File: src/rtl/alu_share_arbiter_if.sv
// Bundles both requester channels, the shared-ALU drive and the contention count.
// The slave modport is the arbiter's view; master is the environment's view.
interface alu_share_arbiter_if #(
    parameter int WIDTH  = 32,
    parameter int CTRL_W = 3,
    parameter int CNT_W  = 16
);
    logic              req0_valid_i;
    logic              req0_ready_o;
    logic [CTRL_W-1:0] req0_ctrl_i;
    logic [WIDTH-1:0]  req0_data1_i;
    logic [WIDTH-1:0]  req0_data2_i;
    logic              rsp0_valid_o;
    logic              rsp0_ready_i;
    logic [WIDTH-1:0]  rsp0_data_o;

    logic              req1_valid_i;
    logic              req1_ready_o;
    logic [CTRL_W-1:0] req1_ctrl_i;
    logic [WIDTH-1:0]  req1_data1_i;
    logic [WIDTH-1:0]  req1_data2_i;
    logic              rsp1_valid_o;
    logic              rsp1_ready_i;
    logic [WIDTH-1:0]  rsp1_data_o;

    logic [CTRL_W-1:0] alu_ctrl_o;
    logic [WIDTH-1:0]  alu_data1_o;
    logic [WIDTH-1:0]  alu_data2_o;
    logic [WIDTH-1:0]  alu_result_i;

    logic [CNT_W-1:0]  contention_cnt_o;

    modport slave (
        input  req0_valid_i, req0_ctrl_i, req0_data1_i, req0_data2_i, rsp0_ready_i,
        input  req1_valid_i, req1_ctrl_i, req1_data1_i, req1_data2_i, rsp1_ready_i,
        input  alu_result_i,
        output req0_ready_o, rsp0_valid_o, rsp0_data_o,
        output req1_ready_o, rsp1_valid_o, rsp1_data_o,
        output alu_ctrl_o, alu_data1_o, alu_data2_o, contention_cnt_o
    );

    modport master (
        output req0_valid_i, req0_ctrl_i, req0_data1_i, req0_data2_i, rsp0_ready_i,
        output req1_valid_i, req1_ctrl_i, req1_data1_i, req1_data2_i, rsp1_ready_i,
        output alu_result_i,
        input  req0_ready_o, rsp0_valid_o, rsp0_data_o,
        input  req1_ready_o, rsp1_valid_o, rsp1_data_o,
        input  alu_ctrl_o, alu_data1_o, alu_data2_o, contention_cnt_o
    );
endinterface

File: src/rtl/alu_share_arbiter.sv
// Round-robin share of one combinational ALU between two requesters; result 1 cycle after accept.
// A requester whose one-entry result buffer is full and undrained sees ready low; the other proceeds.
module alu_share_arbiter #(
    parameter int WIDTH  = 32,
    parameter int CTRL_W = 3,
    parameter int CNT_W  = 16
) (
    input  logic                clk_i,
    input  logic                rst_i,
    alu_share_arbiter_if.slave  bus
);

    logic              r_rsp0_vld;
    logic              r_rsp1_vld;
    logic [WIDTH-1:0]  r_rsp0_dat;
    logic [WIDTH-1:0]  r_rsp1_dat;
    logic              r_prio;        // 0: R0 wins a tie, 1: R1 wins a tie
    logic [CNT_W-1:0]  r_cnt;

    logic              w_elig0;
    logic              w_elig1;
    logic              w_grant0;
    logic              w_grant1;
    logic              w_contend;
    logic [CTRL_W-1:0] w_alu_ctrl;
    logic [WIDTH-1:0]  w_alu_data1;
    logic [WIDTH-1:0]  w_alu_data2;

    always_comb begin
        w_elig0     = bus.req0_valid_i & (~r_rsp0_vld | bus.rsp0_ready_i);
        w_elig1     = bus.req1_valid_i & (~r_rsp1_vld | bus.rsp1_ready_i);
        // Gate with reset so nothing is accepted while the block is held in reset.
        w_grant0    = rst_i & w_elig0 & (~w_elig1 | ~r_prio);
        w_grant1    = rst_i & w_elig1 & (~w_elig0 |  r_prio);
        w_contend   = bus.req0_valid_i & bus.req1_valid_i & (w_grant0 | w_grant1);
        w_alu_ctrl  = '0;
        w_alu_data1 = '0;
        w_alu_data2 = '0;
        if (w_grant0) begin
            w_alu_ctrl  = bus.req0_ctrl_i;
            w_alu_data1 = bus.req0_data1_i;
            w_alu_data2 = bus.req0_data2_i;
        end else if (w_grant1) begin
            w_alu_ctrl  = bus.req1_ctrl_i;
            w_alu_data1 = bus.req1_data1_i;
            w_alu_data2 = bus.req1_data2_i;
        end
    end

    always_ff @(posedge clk_i or negedge rst_i) begin
        if (!rst_i) begin
            r_rsp0_vld <= 1'b0;
            r_rsp1_vld <= 1'b0;
            r_rsp0_dat <= '0;
            r_rsp1_dat <= '0;
            r_prio     <= 1'b0;
            r_cnt      <= '0;
        end else begin
            // A new grant overrides a same-cycle drain so valid never bubbles.
            if (w_grant0) begin
                r_rsp0_dat <= bus.alu_result_i;
                r_rsp0_vld <= 1'b1;
            end else if (bus.rsp0_ready_i) begin
                r_rsp0_vld <= 1'b0;
            end
            if (w_grant1) begin
                r_rsp1_dat <= bus.alu_result_i;
                r_rsp1_vld <= 1'b1;
            end else if (bus.rsp1_ready_i) begin
                r_rsp1_vld <= 1'b0;
            end
            if (w_grant0) begin
                r_prio <= 1'b1;
            end else if (w_grant1) begin
                r_prio <= 1'b0;
            end
            if (w_contend && (r_cnt != {CNT_W{1'b1}})) begin
                r_cnt <= r_cnt + CNT_W'(1);
            end
        end
    end

    assign bus.req0_ready_o     = w_grant0;
    assign bus.req1_ready_o     = w_grant1;
    assign bus.rsp0_valid_o     = r_rsp0_vld;
    assign bus.rsp1_valid_o     = r_rsp1_vld;
    assign bus.rsp0_data_o      = r_rsp0_dat;
    assign bus.rsp1_data_o      = r_rsp1_dat;
    assign bus.alu_ctrl_o       = w_alu_ctrl;
    assign bus.alu_data1_o      = w_alu_data1;
    assign bus.alu_data2_o      = w_alu_data2;
    assign bus.contention_cnt_o = r_cnt;

endmodule

File: src/flat_wrapper.sv
// flat-port wrapper written by rule: the top's interface ports become plain ports
module alu_share_arbiter_flat 
#(
    parameter int WIDTH  = 32,
    parameter int CTRL_W = 3,
    parameter int CNT_W  = 16
)
  (clk_i, rst_i, bus_req0_valid_i, bus_req0_ctrl_i, bus_req0_data1_i, bus_req0_data2_i, bus_rsp0_ready_i, bus_req1_valid_i, bus_req1_ctrl_i, bus_req1_data1_i, bus_req1_data2_i, bus_rsp1_ready_i, bus_alu_result_i, bus_req0_ready_o, bus_rsp0_valid_o, bus_rsp0_data_o, bus_req1_ready_o, bus_rsp1_valid_o, bus_rsp1_data_o, bus_alu_ctrl_o, bus_alu_data1_o, bus_alu_data2_o, bus_contention_cnt_o);
  alu_share_arbiter_if #(.WIDTH(WIDTH), .CTRL_W(CTRL_W), .CNT_W(CNT_W)) bus_i ();
  input  logic clk_i;
  input  logic rst_i;
  input wire logic [$bits(bus_i.req0_valid_i)-1:0] bus_req0_valid_i;
  input wire logic [$bits(bus_i.req0_ctrl_i)-1:0] bus_req0_ctrl_i;
  input wire logic [$bits(bus_i.req0_data1_i)-1:0] bus_req0_data1_i;
  input wire logic [$bits(bus_i.req0_data2_i)-1:0] bus_req0_data2_i;
  input wire logic [$bits(bus_i.rsp0_ready_i)-1:0] bus_rsp0_ready_i;
  input wire logic [$bits(bus_i.req1_valid_i)-1:0] bus_req1_valid_i;
  input wire logic [$bits(bus_i.req1_ctrl_i)-1:0] bus_req1_ctrl_i;
  input wire logic [$bits(bus_i.req1_data1_i)-1:0] bus_req1_data1_i;
  input wire logic [$bits(bus_i.req1_data2_i)-1:0] bus_req1_data2_i;
  input wire logic [$bits(bus_i.rsp1_ready_i)-1:0] bus_rsp1_ready_i;
  input wire logic [$bits(bus_i.alu_result_i)-1:0] bus_alu_result_i;
  output wire logic [$bits(bus_i.req0_ready_o)-1:0] bus_req0_ready_o;
  output wire logic [$bits(bus_i.rsp0_valid_o)-1:0] bus_rsp0_valid_o;
  output wire logic [$bits(bus_i.rsp0_data_o)-1:0] bus_rsp0_data_o;
  output wire logic [$bits(bus_i.req1_ready_o)-1:0] bus_req1_ready_o;
  output wire logic [$bits(bus_i.rsp1_valid_o)-1:0] bus_rsp1_valid_o;
  output wire logic [$bits(bus_i.rsp1_data_o)-1:0] bus_rsp1_data_o;
  output wire logic [$bits(bus_i.alu_ctrl_o)-1:0] bus_alu_ctrl_o;
  output wire logic [$bits(bus_i.alu_data1_o)-1:0] bus_alu_data1_o;
  output wire logic [$bits(bus_i.alu_data2_o)-1:0] bus_alu_data2_o;
  output wire logic [$bits(bus_i.contention_cnt_o)-1:0] bus_contention_cnt_o;
  assign bus_i.req0_valid_i = bus_req0_valid_i;
  assign bus_i.req0_ctrl_i = bus_req0_ctrl_i;
  assign bus_i.req0_data1_i = bus_req0_data1_i;
  assign bus_i.req0_data2_i = bus_req0_data2_i;
  assign bus_i.rsp0_ready_i = bus_rsp0_ready_i;
  assign bus_i.req1_valid_i = bus_req1_valid_i;
  assign bus_i.req1_ctrl_i = bus_req1_ctrl_i;
  assign bus_i.req1_data1_i = bus_req1_data1_i;
  assign bus_i.req1_data2_i = bus_req1_data2_i;
  assign bus_i.rsp1_ready_i = bus_rsp1_ready_i;
  assign bus_i.alu_result_i = bus_alu_result_i;
  assign bus_req0_ready_o = bus_i.req0_ready_o;
  assign bus_rsp0_valid_o = bus_i.rsp0_valid_o;
  assign bus_rsp0_data_o = bus_i.rsp0_data_o;
  assign bus_req1_ready_o = bus_i.req1_ready_o;
  assign bus_rsp1_valid_o = bus_i.rsp1_valid_o;
  assign bus_rsp1_data_o = bus_i.rsp1_data_o;
  assign bus_alu_ctrl_o = bus_i.alu_ctrl_o;
  assign bus_alu_data1_o = bus_i.alu_data1_o;
  assign bus_alu_data2_o = bus_i.alu_data2_o;
  assign bus_contention_cnt_o = bus_i.contention_cnt_o;
  alu_share_arbiter #(.WIDTH(WIDTH), .CTRL_W(CTRL_W), .CNT_W(CNT_W)) u_core (.clk_i(clk_i), .rst_i(rst_i), .bus(bus_i));
endmodule
File: config.mk
export PLATFORM = asap7
export DESIGN_NAME = alu_share_arbiter_flat
export DESIGN_NICKNAME = d
export VERILOG_FILES = /design/src/rtl/alu_share_arbiter_if.sv /design/src/rtl/alu_share_arbiter.sv /design/src/flat_wrapper.sv
export SDC_FILE = /design/constraint.sdc
export NUM_CORES = 1
export LEC_CHECK = 0
export BUFFER_PORTS_ARGS = -buffer_cell BUFx4_ASAP7_75t_R
export CAP_MARGIN = 40
export CORE_MARGIN = 0.75
export CORE_UTILIZATION = 45
export CORNER = BC
export CTS_CLUSTER_DIAMETER = 40
export DETAILED_ROUTE_END_ITERATION = 8
export GPL_TIMING_DRIVEN = 0
export PLACE_DENSITY = 0.83
export SLEW_MARGIN = 10
export SYNTH_ARGS = -nofsm -noshare
export SYNTH_HDL_FRONTEND = slang
export SYNTH_SLANG_ARGS = --single-unit
File: constraint.sdc
# times in ps, capacitances in fF
create_clock -name clk_i -period 340 [get_ports clk_i]
set_input_delay 34 -clock clk_i [delete_from_list [all_inputs] [get_ports clk_i]]
set_output_delay 34 -clock clk_i [all_outputs]
set_load 1 [all_outputs]
==> results.cfg, run 1 <==
[setup_path]
cp_cell_sequence = BUFx5 > OA211x2 > INVx1 > AO21x1 > BUFx2 > INVx1 > BUFx2 > AO22x1 > BUFx4
r2r_start = u_core.bus.contention_cnt_o[1]
crit_fanout = 85
critPathLaunch = rst_i
cp_slowest_stage_delay_ps = 60
cp_slowest_cell = OA211x2
rrSetupSlack_ps = 99
critPathCaptureType = output pin
start_kind = primary input
cp.required_ps = 306
crit_arrival_ps = 297
path_class = primary input to output pin

[worst_hold_path]
hp-class = primary input to async pin

[yosys]
synthAdderAreaFrac_pct = 0
synth_area_leaders = DFFASRHQNx1 50%, AO22x1 14%, AND2x2 9.5%, AO21x1 9.0%, INVx1 6.0%
synth_xor_area_share_pct = 2.30
yosys-top-cells-count = 87 x INVx1, 83 x DFFASRHQNx1, 69 x AND2x2
yosysWarnings = 1
synthArstFlopShare_pct = 100
synth_top_cell_by_area = DFFASRHQNx1
ys_seq_elements = 83
ys_types = 23
yosysSeqAreaShare_pct = 49.7
yosys.area_share.simple_pct = 12.9
synth_top_area_share_pct = 49.7
synth-compound-area-share_pct = 25.7
synth_comb_area_leader = compound AO/OA/AOI/OAI gates
synth_flop_cell = DFFASRHQNx1
avgSynthCellArea_um2 = 0.142
mappedNetlistArea_um2 = 63.4
syn_inst = 447
yosys.cell_count.top_type = INVx1

[global_route]
grt_pass1_vias = 6140
grt_start_max_net_pins = 86
grt.overflow.total = 0
grt_use_total_pct = 14.4
grt_first_pass_wirelength_um = 3160

[floorplanning]
rows = 43
die_w_um = 13.4
pin_count = 323
core_um2 = 137
die-area_um2 = 179
die_y_um = 13.4
initial_core_util_pct = 46.1

[run_status]
violations = negative hold slack
status = finished with violations

[sta]
min_period_ps = 331
hold_viol_final = 2
timing.slew.headroom_pct = 48.7
fin_setup_tns_ps = 0
setup_viol = 0
fmax_mhz = 3020
worstMarginPinSlew_ps = 164
clock_skew_ps = 2.90
rsz0062_at_grt = false
whs_ps = -3.44
finalCritPeriodShare_pct = 97.4
slew_violations = 0

[final_layout]
final-seq-area_um2 = 31.5
fill_cells = 718
drive_gt1_share_pct = 52.9
antenna_cells = 0
multi_input_area_um2 = 25.9
final_cell_area_um2 = 104
area_growth_pct = 64.9
fin_nets = 1036

[detailed_routing]
vias_per_cell = 6.40
drt_iter0_markers = 84
m2_length_um = 578
wl_per_cell_um = 2.18
wl_m4_um = 353
postRouteAntennaNets = 0
vias = 6104
wl_m3_um = 939
first_pass_iters = 4
drc = 0
wl_um = 2080

[placement]
dp_hpwl_um = 1750
gp_congestion = 0.670
placed_area_um2 = 102
numPortBuffers = 322

[pwr]
p_leak_nw = 56.9
powerDensity_nw_per_um2 = 11800
peakVddDrop_uv = 5400

[clock_tree]
post-cts-setup-buffers = 0
insertion_delay_ps = 47
cts_tree = built
cts.clk_slew.worst_paths_ps = 17
cts-htree-levels = 3
cts_buffer_depth = 2
root_buffer = BUFx4
numCtsBuffers = 9
cts.sinks = 83

[job]
maxCapViolCount = 0
[final timing paths]
path | endpoint | cells after the start
max in group asynchronous | u_core.bus.rsp0_data_o[13] | 1
hold reg to reg | u_core.bus.contention_cnt_o[15] | 1
hold / removal | u_core.bus.contention_cnt_o[7] | 1
min in group clk_i | u_core.bus.rsp1_valid_o | 3
setup / recovery | bus_alu_data2_o[27] | 9
setup reg to reg | u_core.bus.contention_cnt_o[6] | 6
[sequential cells by signal, indices dropped and copies added (netlist names)]
register / cells
u_core.bus.rsp0_data_o: 32
u_core.bus.rsp1_data_o: 32
u_core.bus.contention_cnt_o: 16
u_core.bus.rsp0_valid_o: 1
u_core.bus.rsp1_valid_o: 1
u_core.r_prio: 1
[stage by stage]
step	hold slack (ps)	cells	utilization, %	setup slack, ps	total power, mW
3_5_place_dp	39.6	937	74.5	-6.76	0.971
3_3_place_gp	39.1	937	74.5	-1.58	0.967
4_1_cts	7.37	954	76.1	9.10	1.23
6_report	-3.44	954	76.1	8.79	1.23
2_1_floorplan	17.1	529	-	118	0.672
5_1_grt	0.878	954	76.1	0.650	1.27
[repair_timing]
action / 4_1_cts / 5_1_grt
endpoints found under the setup margin: 60 / 5
pin swaps: 0 / 1
hold buffers: 2 / 0
resized for setup: 2 / 0
endpoints found under the hold margin: 2 / 0
[layout make-up]
cell class              instances  share of cell area [%]
well taps                      86                    2.40
repair buffers                324                    31.6
inverters                      87                    3.64
tie cells                      83                    3.48
clock buffers                  15                    1.90
flip-flops and latches         83                    30.1
plain buffers                  29                    2.04
multi-input cells             247                    24.8
[power by group]
part	internal, mW	switching, mW
logic	0.323	0.193
registers	0.412	0.0361
clock network	0.146	0.119
[routing by layer]
metal	share of wire (%)	vias to the layer above	global-route usage [%]
M1	-	2221	-
M2	28	3079	25.6
M3	45	588	27.2
M4	17	214	10.3
M5	10	2	8.40
M6	0	0	0
M7	0	-	0
[placed cells by master (no fill, tap or decap)]
cell type / instances
AND2x2: 69
AOI21x1: 1
OA211x2: 2
OR5x1: 3
OR3x1: 3
OR4x1: 4
NAND2x1: 2
BUFx5: 1
BUFx8: 3
BUFx2: 31
XNOR2x1: 1
BUFx4: 330
OR2x4: 1
INVx1: 87
AO22x1: 67
OR4x2: 3
TIEHIx1: 83
OA21x2: 4
OAI21x1: 9
OR2x2: 2
BUFx12: 2
NOR2x1: 1
XNOR2x2: 8
BUFx3: 1
DFFASRHQNx1: 83
AO21x1: 65
OR3x2: 2
[worst max-delay path: cells and delay by family]
family / cells / cell delay, ps
buffers and inverters: 6 / 141
AOI/OAI and AO/OA: 3 / 97
[cells by family after synthesis]
family | after synthesis
flip-flops | 83
AO/OA/AOI/OAI | 148
buffers and inverters | 116
other | 1
AND/OR/NAND/NOR | 90
XOR/XNOR | 9
Note: power is estimated with default switching activity, not from simulation.
==> inputs of run 2 (changes only) <==
==> constraint.sdc (replaced) <==
# times in ps, capacitances in fF
create_clock -name clk_i -period 340 [get_ports clk_i]
set_input_delay 17 -clock clk_i [delete_from_list [all_inputs] [get_ports clk_i]]
set_output_delay 17 -clock clk_i [all_outputs]
set_load 2 [all_outputs]
==> run 2 against run 1 <==
Effect of this change:
- the run ends with negative hold slack, negative setup slack unresolved
- fmax down 2.8%
- core utilization up 2.0 points
- sequential power about the same
- via count up 3.6%
- clock power about the same
- worst hold slack better by 1.9 ps
- non-clock buffer count up 37
- register-to-register slack about the same
- die area unchanged
- critical path depth up 1
- total power up 4.1%
- largest power group unchanged
==> results.cfg, run 2 (same netlist as run 1, synthesis figures left out) <==
[setup_path]
critPathCaptureType = output pin
crit_fanout = 79
crit_arrival_ps = 324
path_class = primary input to output pin
cp.required_ps = 323
start_kind = primary input

[detailed_routing]
wl_um = 2110
wl_m4_um = 366
vias_per_cell = 6.38
drt_iter0_markers = 81
vias = 6322
m2_length_um = 579
first_pass_iters = 4
wl_per_cell_um = 2.13
postRouteAntennaNets = 0
drc = 0
wl_m3_um = 963

[sta]
worstMarginPinSlew_ps = 195
finalCritPeriodShare_pct = 100
rsz0062_at_grt = false
whs_ps = -1.56
slew_violations = 0
fin_setup_tns_ps = -1.59
setup_viol = 3
fmax_mhz = 2930
hold_viol_final = 1
layout_setup_ws_ps = -0.821
timing.slew.headroom_pct = 39.2
min_period_ps = 341
clock_skew_ps = 2.84

[global_route]
grt_first_pass_wirelength_um = 3210
grt.overflow.total = 0
grt_use_total_pct = 14.5
grt_start_max_net_pins = 86
grt_pass1_vias = 6308

[pwr]
combPwrFrac_pct = 44.3
peakVddDrop_uv = 5540
finalPower_mw = 1.28
pwr-share-seq_pct = 35.0
powerDensity_nw_per_um2 = 11900
p_sw_share_pct = 30.6
switching_power_mw = 0.391
clkPwrFrac_pct = 20.7
p_leak_nw = 58.5
p_int_mw = 0.889

[floorplanning]
die_y_um = 13.4
initial_core_util_pct = 46.1
die-area_um2 = 179
die_w_um = 13.4
core_um2 = 137
rows = 43
pin_count = 323

[final_layout]
mostFrequentLayoutCells = 331 x BUFx4, 87 x INVx1, 83 x DFFASRHQNx1, 83 x TIEHIx1, 69 x AND2x2
area_growth_pct = 69.1
final-seq-area_um2 = 31.5
multi_input_area_um2 = 25.9
antenna_cells = 0
final_common_cell = BUFx4
drive_gt1_share_pct = 54.8
final_cell_area_um2 = 107
fill_cells = 681
fin_nets = 1073

[clock_tree]
cts-htree-levels = 3
root_buffer = BUFx4
insertion_delay_ps = 47
numCtsBuffers = 9
cts_tree = built
cts_buffer_depth = 2
cts.clk_slew.worst_paths_ps = 17
cts.sinks = 83

[placement]
gp_congestion = 0.670
numPortBuffers = 322
placed_area_um2 = 102
post-place-ws_ps = 26.2
dp_hpwl_um = 1750

[run_status]
status = finished with violations
violations = negative hold slack, negative setup slack

[job]
maxCapViolCount = 0

[worst_hold_path]
hp-class = primary input to async pin
==> run 2: path summary, 6_finish.rpt <==
kind	from	to	slack (ps)	depth (start not counted)
worst max register to register	u_core.bus.contention_cnt_o[1]	u_core.bus.contention_cnt_o[6]	99	6
worst min-delay path	rst_i	u_core.bus.contention_cnt_o[14]	-2	2
worst min register to register	u_core.bus.contention_cnt_o[15]	u_core.bus.contention_cnt_o[15]	40	1
worst max-delay path	rst_i	bus_alu_data2_o[30]	-0.8	10
max in group asynchronous	rst_i	u_core.bus.contention_cnt_o[9]	288	3
min in group clk_i	bus_rsp1_ready_i	u_core.bus.rsp1_valid_o	3	4
==> run 2: metal layers <==
metal / part of all wire [%] / global-route usage, % / vias up
M1: - / - / 2295
M6: 0 / 0 / 0
M7: 0 / 0 / -
M2: 27 / 25.7 / 3197
M3: 46 / 27.8 / 619
M5: 9.6 / 8.30 / 2
M4: 17 / 10.4 / 209
==> run 2: metrics by stage <==
step / cells / utilization, %
4_1_cts: 988 / 77.9
3_3_place_gp: 937 / 74.5
6_report: 991 / 78.0
5_1_grt: 991 / 78.0
3_5_place_dp: 937 / 74.5
2_1_floorplan: 529 / -
==> run 2: what timing repair did <==
action                     in CTS  in global routing
hold buffers                   36                  3
setup endpoints to repair       0                  0
hold endpoints to repair       65                  5
setup buffers                   0                  0
gates resized for setup         0                  0
==> run 2: layout make-up <==
class / count / share of cell area (%)
tap: 86 / 2.34
buffer: 29 / 1.99
multi-input combinational: 247 / 24.2
timing repair buffer: 361 / 33.3
inverter: 87 / 3.55
tie: 83 / 3.39
clock buffer: 15 / 1.85
sequential: 83 / 29.4
==> run 2: power by group through the flow <==
stage	clock, mW	combinational, mW	sequential, mW
after floorplan	0	0.260	0.452
after global placement	0	0.551	0.456
after detailed placement	0	0.554	0.457
after CTS	0.266	0.567	0.448
after global routing	0.277	0.587	0.452
final	0.265	0.567	0.448
==> run 2: worst max-delay path: stages <==
cell     delay (ps)
BUFx2            11
BUFx4            35
OA211x2          72
INVx1             9
AO21x1           12
BUFx2            20
INVx1            27
BUFx2            31
AO22x1           26
BUFx4            21
==> inputs of run 3 (changes only) <==
Settings changed: BUFFER_PORTS_ARGS -buffer_cell BUFx4_ASAP7_75t_R to unset, DONT_BUFFER_PORTS set to 1, HOLD_SLACK_MARGIN set to 8.0, PLACE_DENSITY 0.83 to unset.
==> run 3 against run 2 <==
Effect of this change:
- the flow now finishes without violations
- first-iteration DRC count up 26%
- count of clock-buffer cells in the layout down 2
- via count down 12%
- sequential cell count unchanged
- wire length down 4.6%
- non-clock buffer count down 181
- critical path depth down 3
- die area unchanged
==> results.cfg, run 3 (same netlist as run 1, synthesis figures left out) <==
[final_layout]
mostFrequentLayoutCells = 208 x BUFx2, 87 x INVx1, 83 x DFFASRHQNx1, 83 x TIEHIx1, 69 x AND2x2
drive_gt1_share_pct = 43.6
final_util_pct = 61.5
final_common_cell = BUFx2
area_growth_pct = 33.4
fin_nets = 892
antenna_cells = 0

[job]
maxCapViolCount = 0

[floorplanning]
die-area_um2 = 179
die_y_um = 13.4
die_w_um = 13.4
initial_core_util_pct = 46.1
core_um2 = 137
rows = 43
pin_count = 323

[sta]
clock_skew_ps = 3.04
layout_setup_ws_ps = 55.0
hold_viol_final = 0
worstMarginPinSlew_ps = 137
rsz0062_at_grt = false
slew_violations = 0
fmax_mhz = 3510
setup_viol = 0
min_period_ps = 285
whs_ps = 11.9
timing.slew.headroom_pct = 57.2
fin_setup_tns_ps = 0
finalCritPeriodShare_pct = 83.8

[detailed_routing]
m2_length_um = 596
vias = 5564
wl_per_cell_um = 2.48
postRouteAntennaNets = 0
dr.max_layer_used = M5
wl_um = 2020
drt_iter0_markers = 102
drc = 0
vias_per_cell = 6.86
wl_m3_um = 986
wl_m4_um = 264
first_pass_iters = 2

[placement]
post-place-ws_ps = 104
numPortBuffers = 0
gp_congestion = 0.738
dp_hpwl_um = 1530

[global_route]
grt.overflow.total = 0
grt_use_total_pct = 13.2
grt_start_max_net_pins = 84
grt_first_pass_wirelength_um = 2880
grt_pass1_vias = 5269

[setup_path]
path_class = register to output pin
crit_arrival_ps = 268
start_kind = register
critPathLaunch = u_core.bus.rsp1_valid_o
cp.required_ps = 323
r2r_start = u_core.bus.rsp1_valid_o
critPathCaptureType = output pin
crit_fanout = 10

[clock_tree]
cts.sinks = 83
ctsHoldBuffers = 127
root_buffer = BUFx4
post-cts-setup-buffers = 0
insertion_delay_ps = 47
cts.clk_slew.worst_paths_ps = 19
numCtsBuffers = 9
cts_buffer_depth = 2
cts_tree = built
cts-htree-levels = 3

[pwr]
powerDensity_nw_per_um2 = 12600
peakVddDrop_uv = 4720
p_leak_nw = 39.8
finalPower_mw = 1.07

[worst_hold_path]
hp-class = primary input to async pin

[run_status]
status = complete, no violations
==> run 3: changes by cell type in the layout (fill, tap and decap cells not counted) <==
cell,previous run,this run
BUFx4,331,9
BUFx12,2,1
INVx4,0,2
BUFx2,68,208
INVx3,0,1
==> run 3: report_power, final <==
part,internal [mW],total (mW),switching [mW]
sequential,0.412,0.449,0.0370
combinational,0.169,0.383,0.215
clock,0.109,0.236,0.127
==> run 3: area by class of cell <==
type                            count  area (µm²)
Buffer                             29        2.13
Clock buffer                       13        1.47
Clock inverter                      3       0.248
Fill cell                         739        52.8
Inverter                           87        3.81
Multi-Input combinational cell    247        25.9
Sequential cell                    83        31.5
Tap cell                           86        2.51
Tie cell                           83        3.63
Timing Repair Buffer              180        13.3
==> run 3: per-layer routing <==
layer / up-vias / global-route usage (%)
M1: 1934 / -
M2: 2852 / 22.7
M3: 566 / 28.6
M4: 212 / 7.51
M5: 0 / 6.11
M6: 0 / 0
M7: - / 0
==> run 3: worst paths after layout <==
check | endpoint | slack [ps] | cells after the start
max reg2reg | u_core.bus.rsp1_data_o[19] | 80 | 10
max in group asynchronous | u_core.bus.rsp0_data_o[14] | 280 | 4
max | bus_alu_data2_o[26] | 55 | 7
min in group clk_i | u_core.bus.rsp0_valid_o | 12 | 5
min reg2reg | u_core.bus.contention_cnt_o[15] | 40 | 1
min | u_core.bus.contention_cnt_o[4] | 12 | 4
==> run 3: stage by stage <==
stage / area, µm² / std cells
final: 84.5 / 811
after global routing: 84.5 / 811
after CTS: 80.6 / 758
after detailed placement: 69.4 / 615
after global placement: 69.4 / 615
after floorplan: 66.9 / 529
==> run 3: worst max-delay path, stage by stage, from the launching register on <==
cell and delay (ps):
DFFASRHQNx1 54, OA211x2 32, INVx1 8, AO21x1 11, BUFx2 20, INVx1 27
BUFx2 33, AO22x1 30
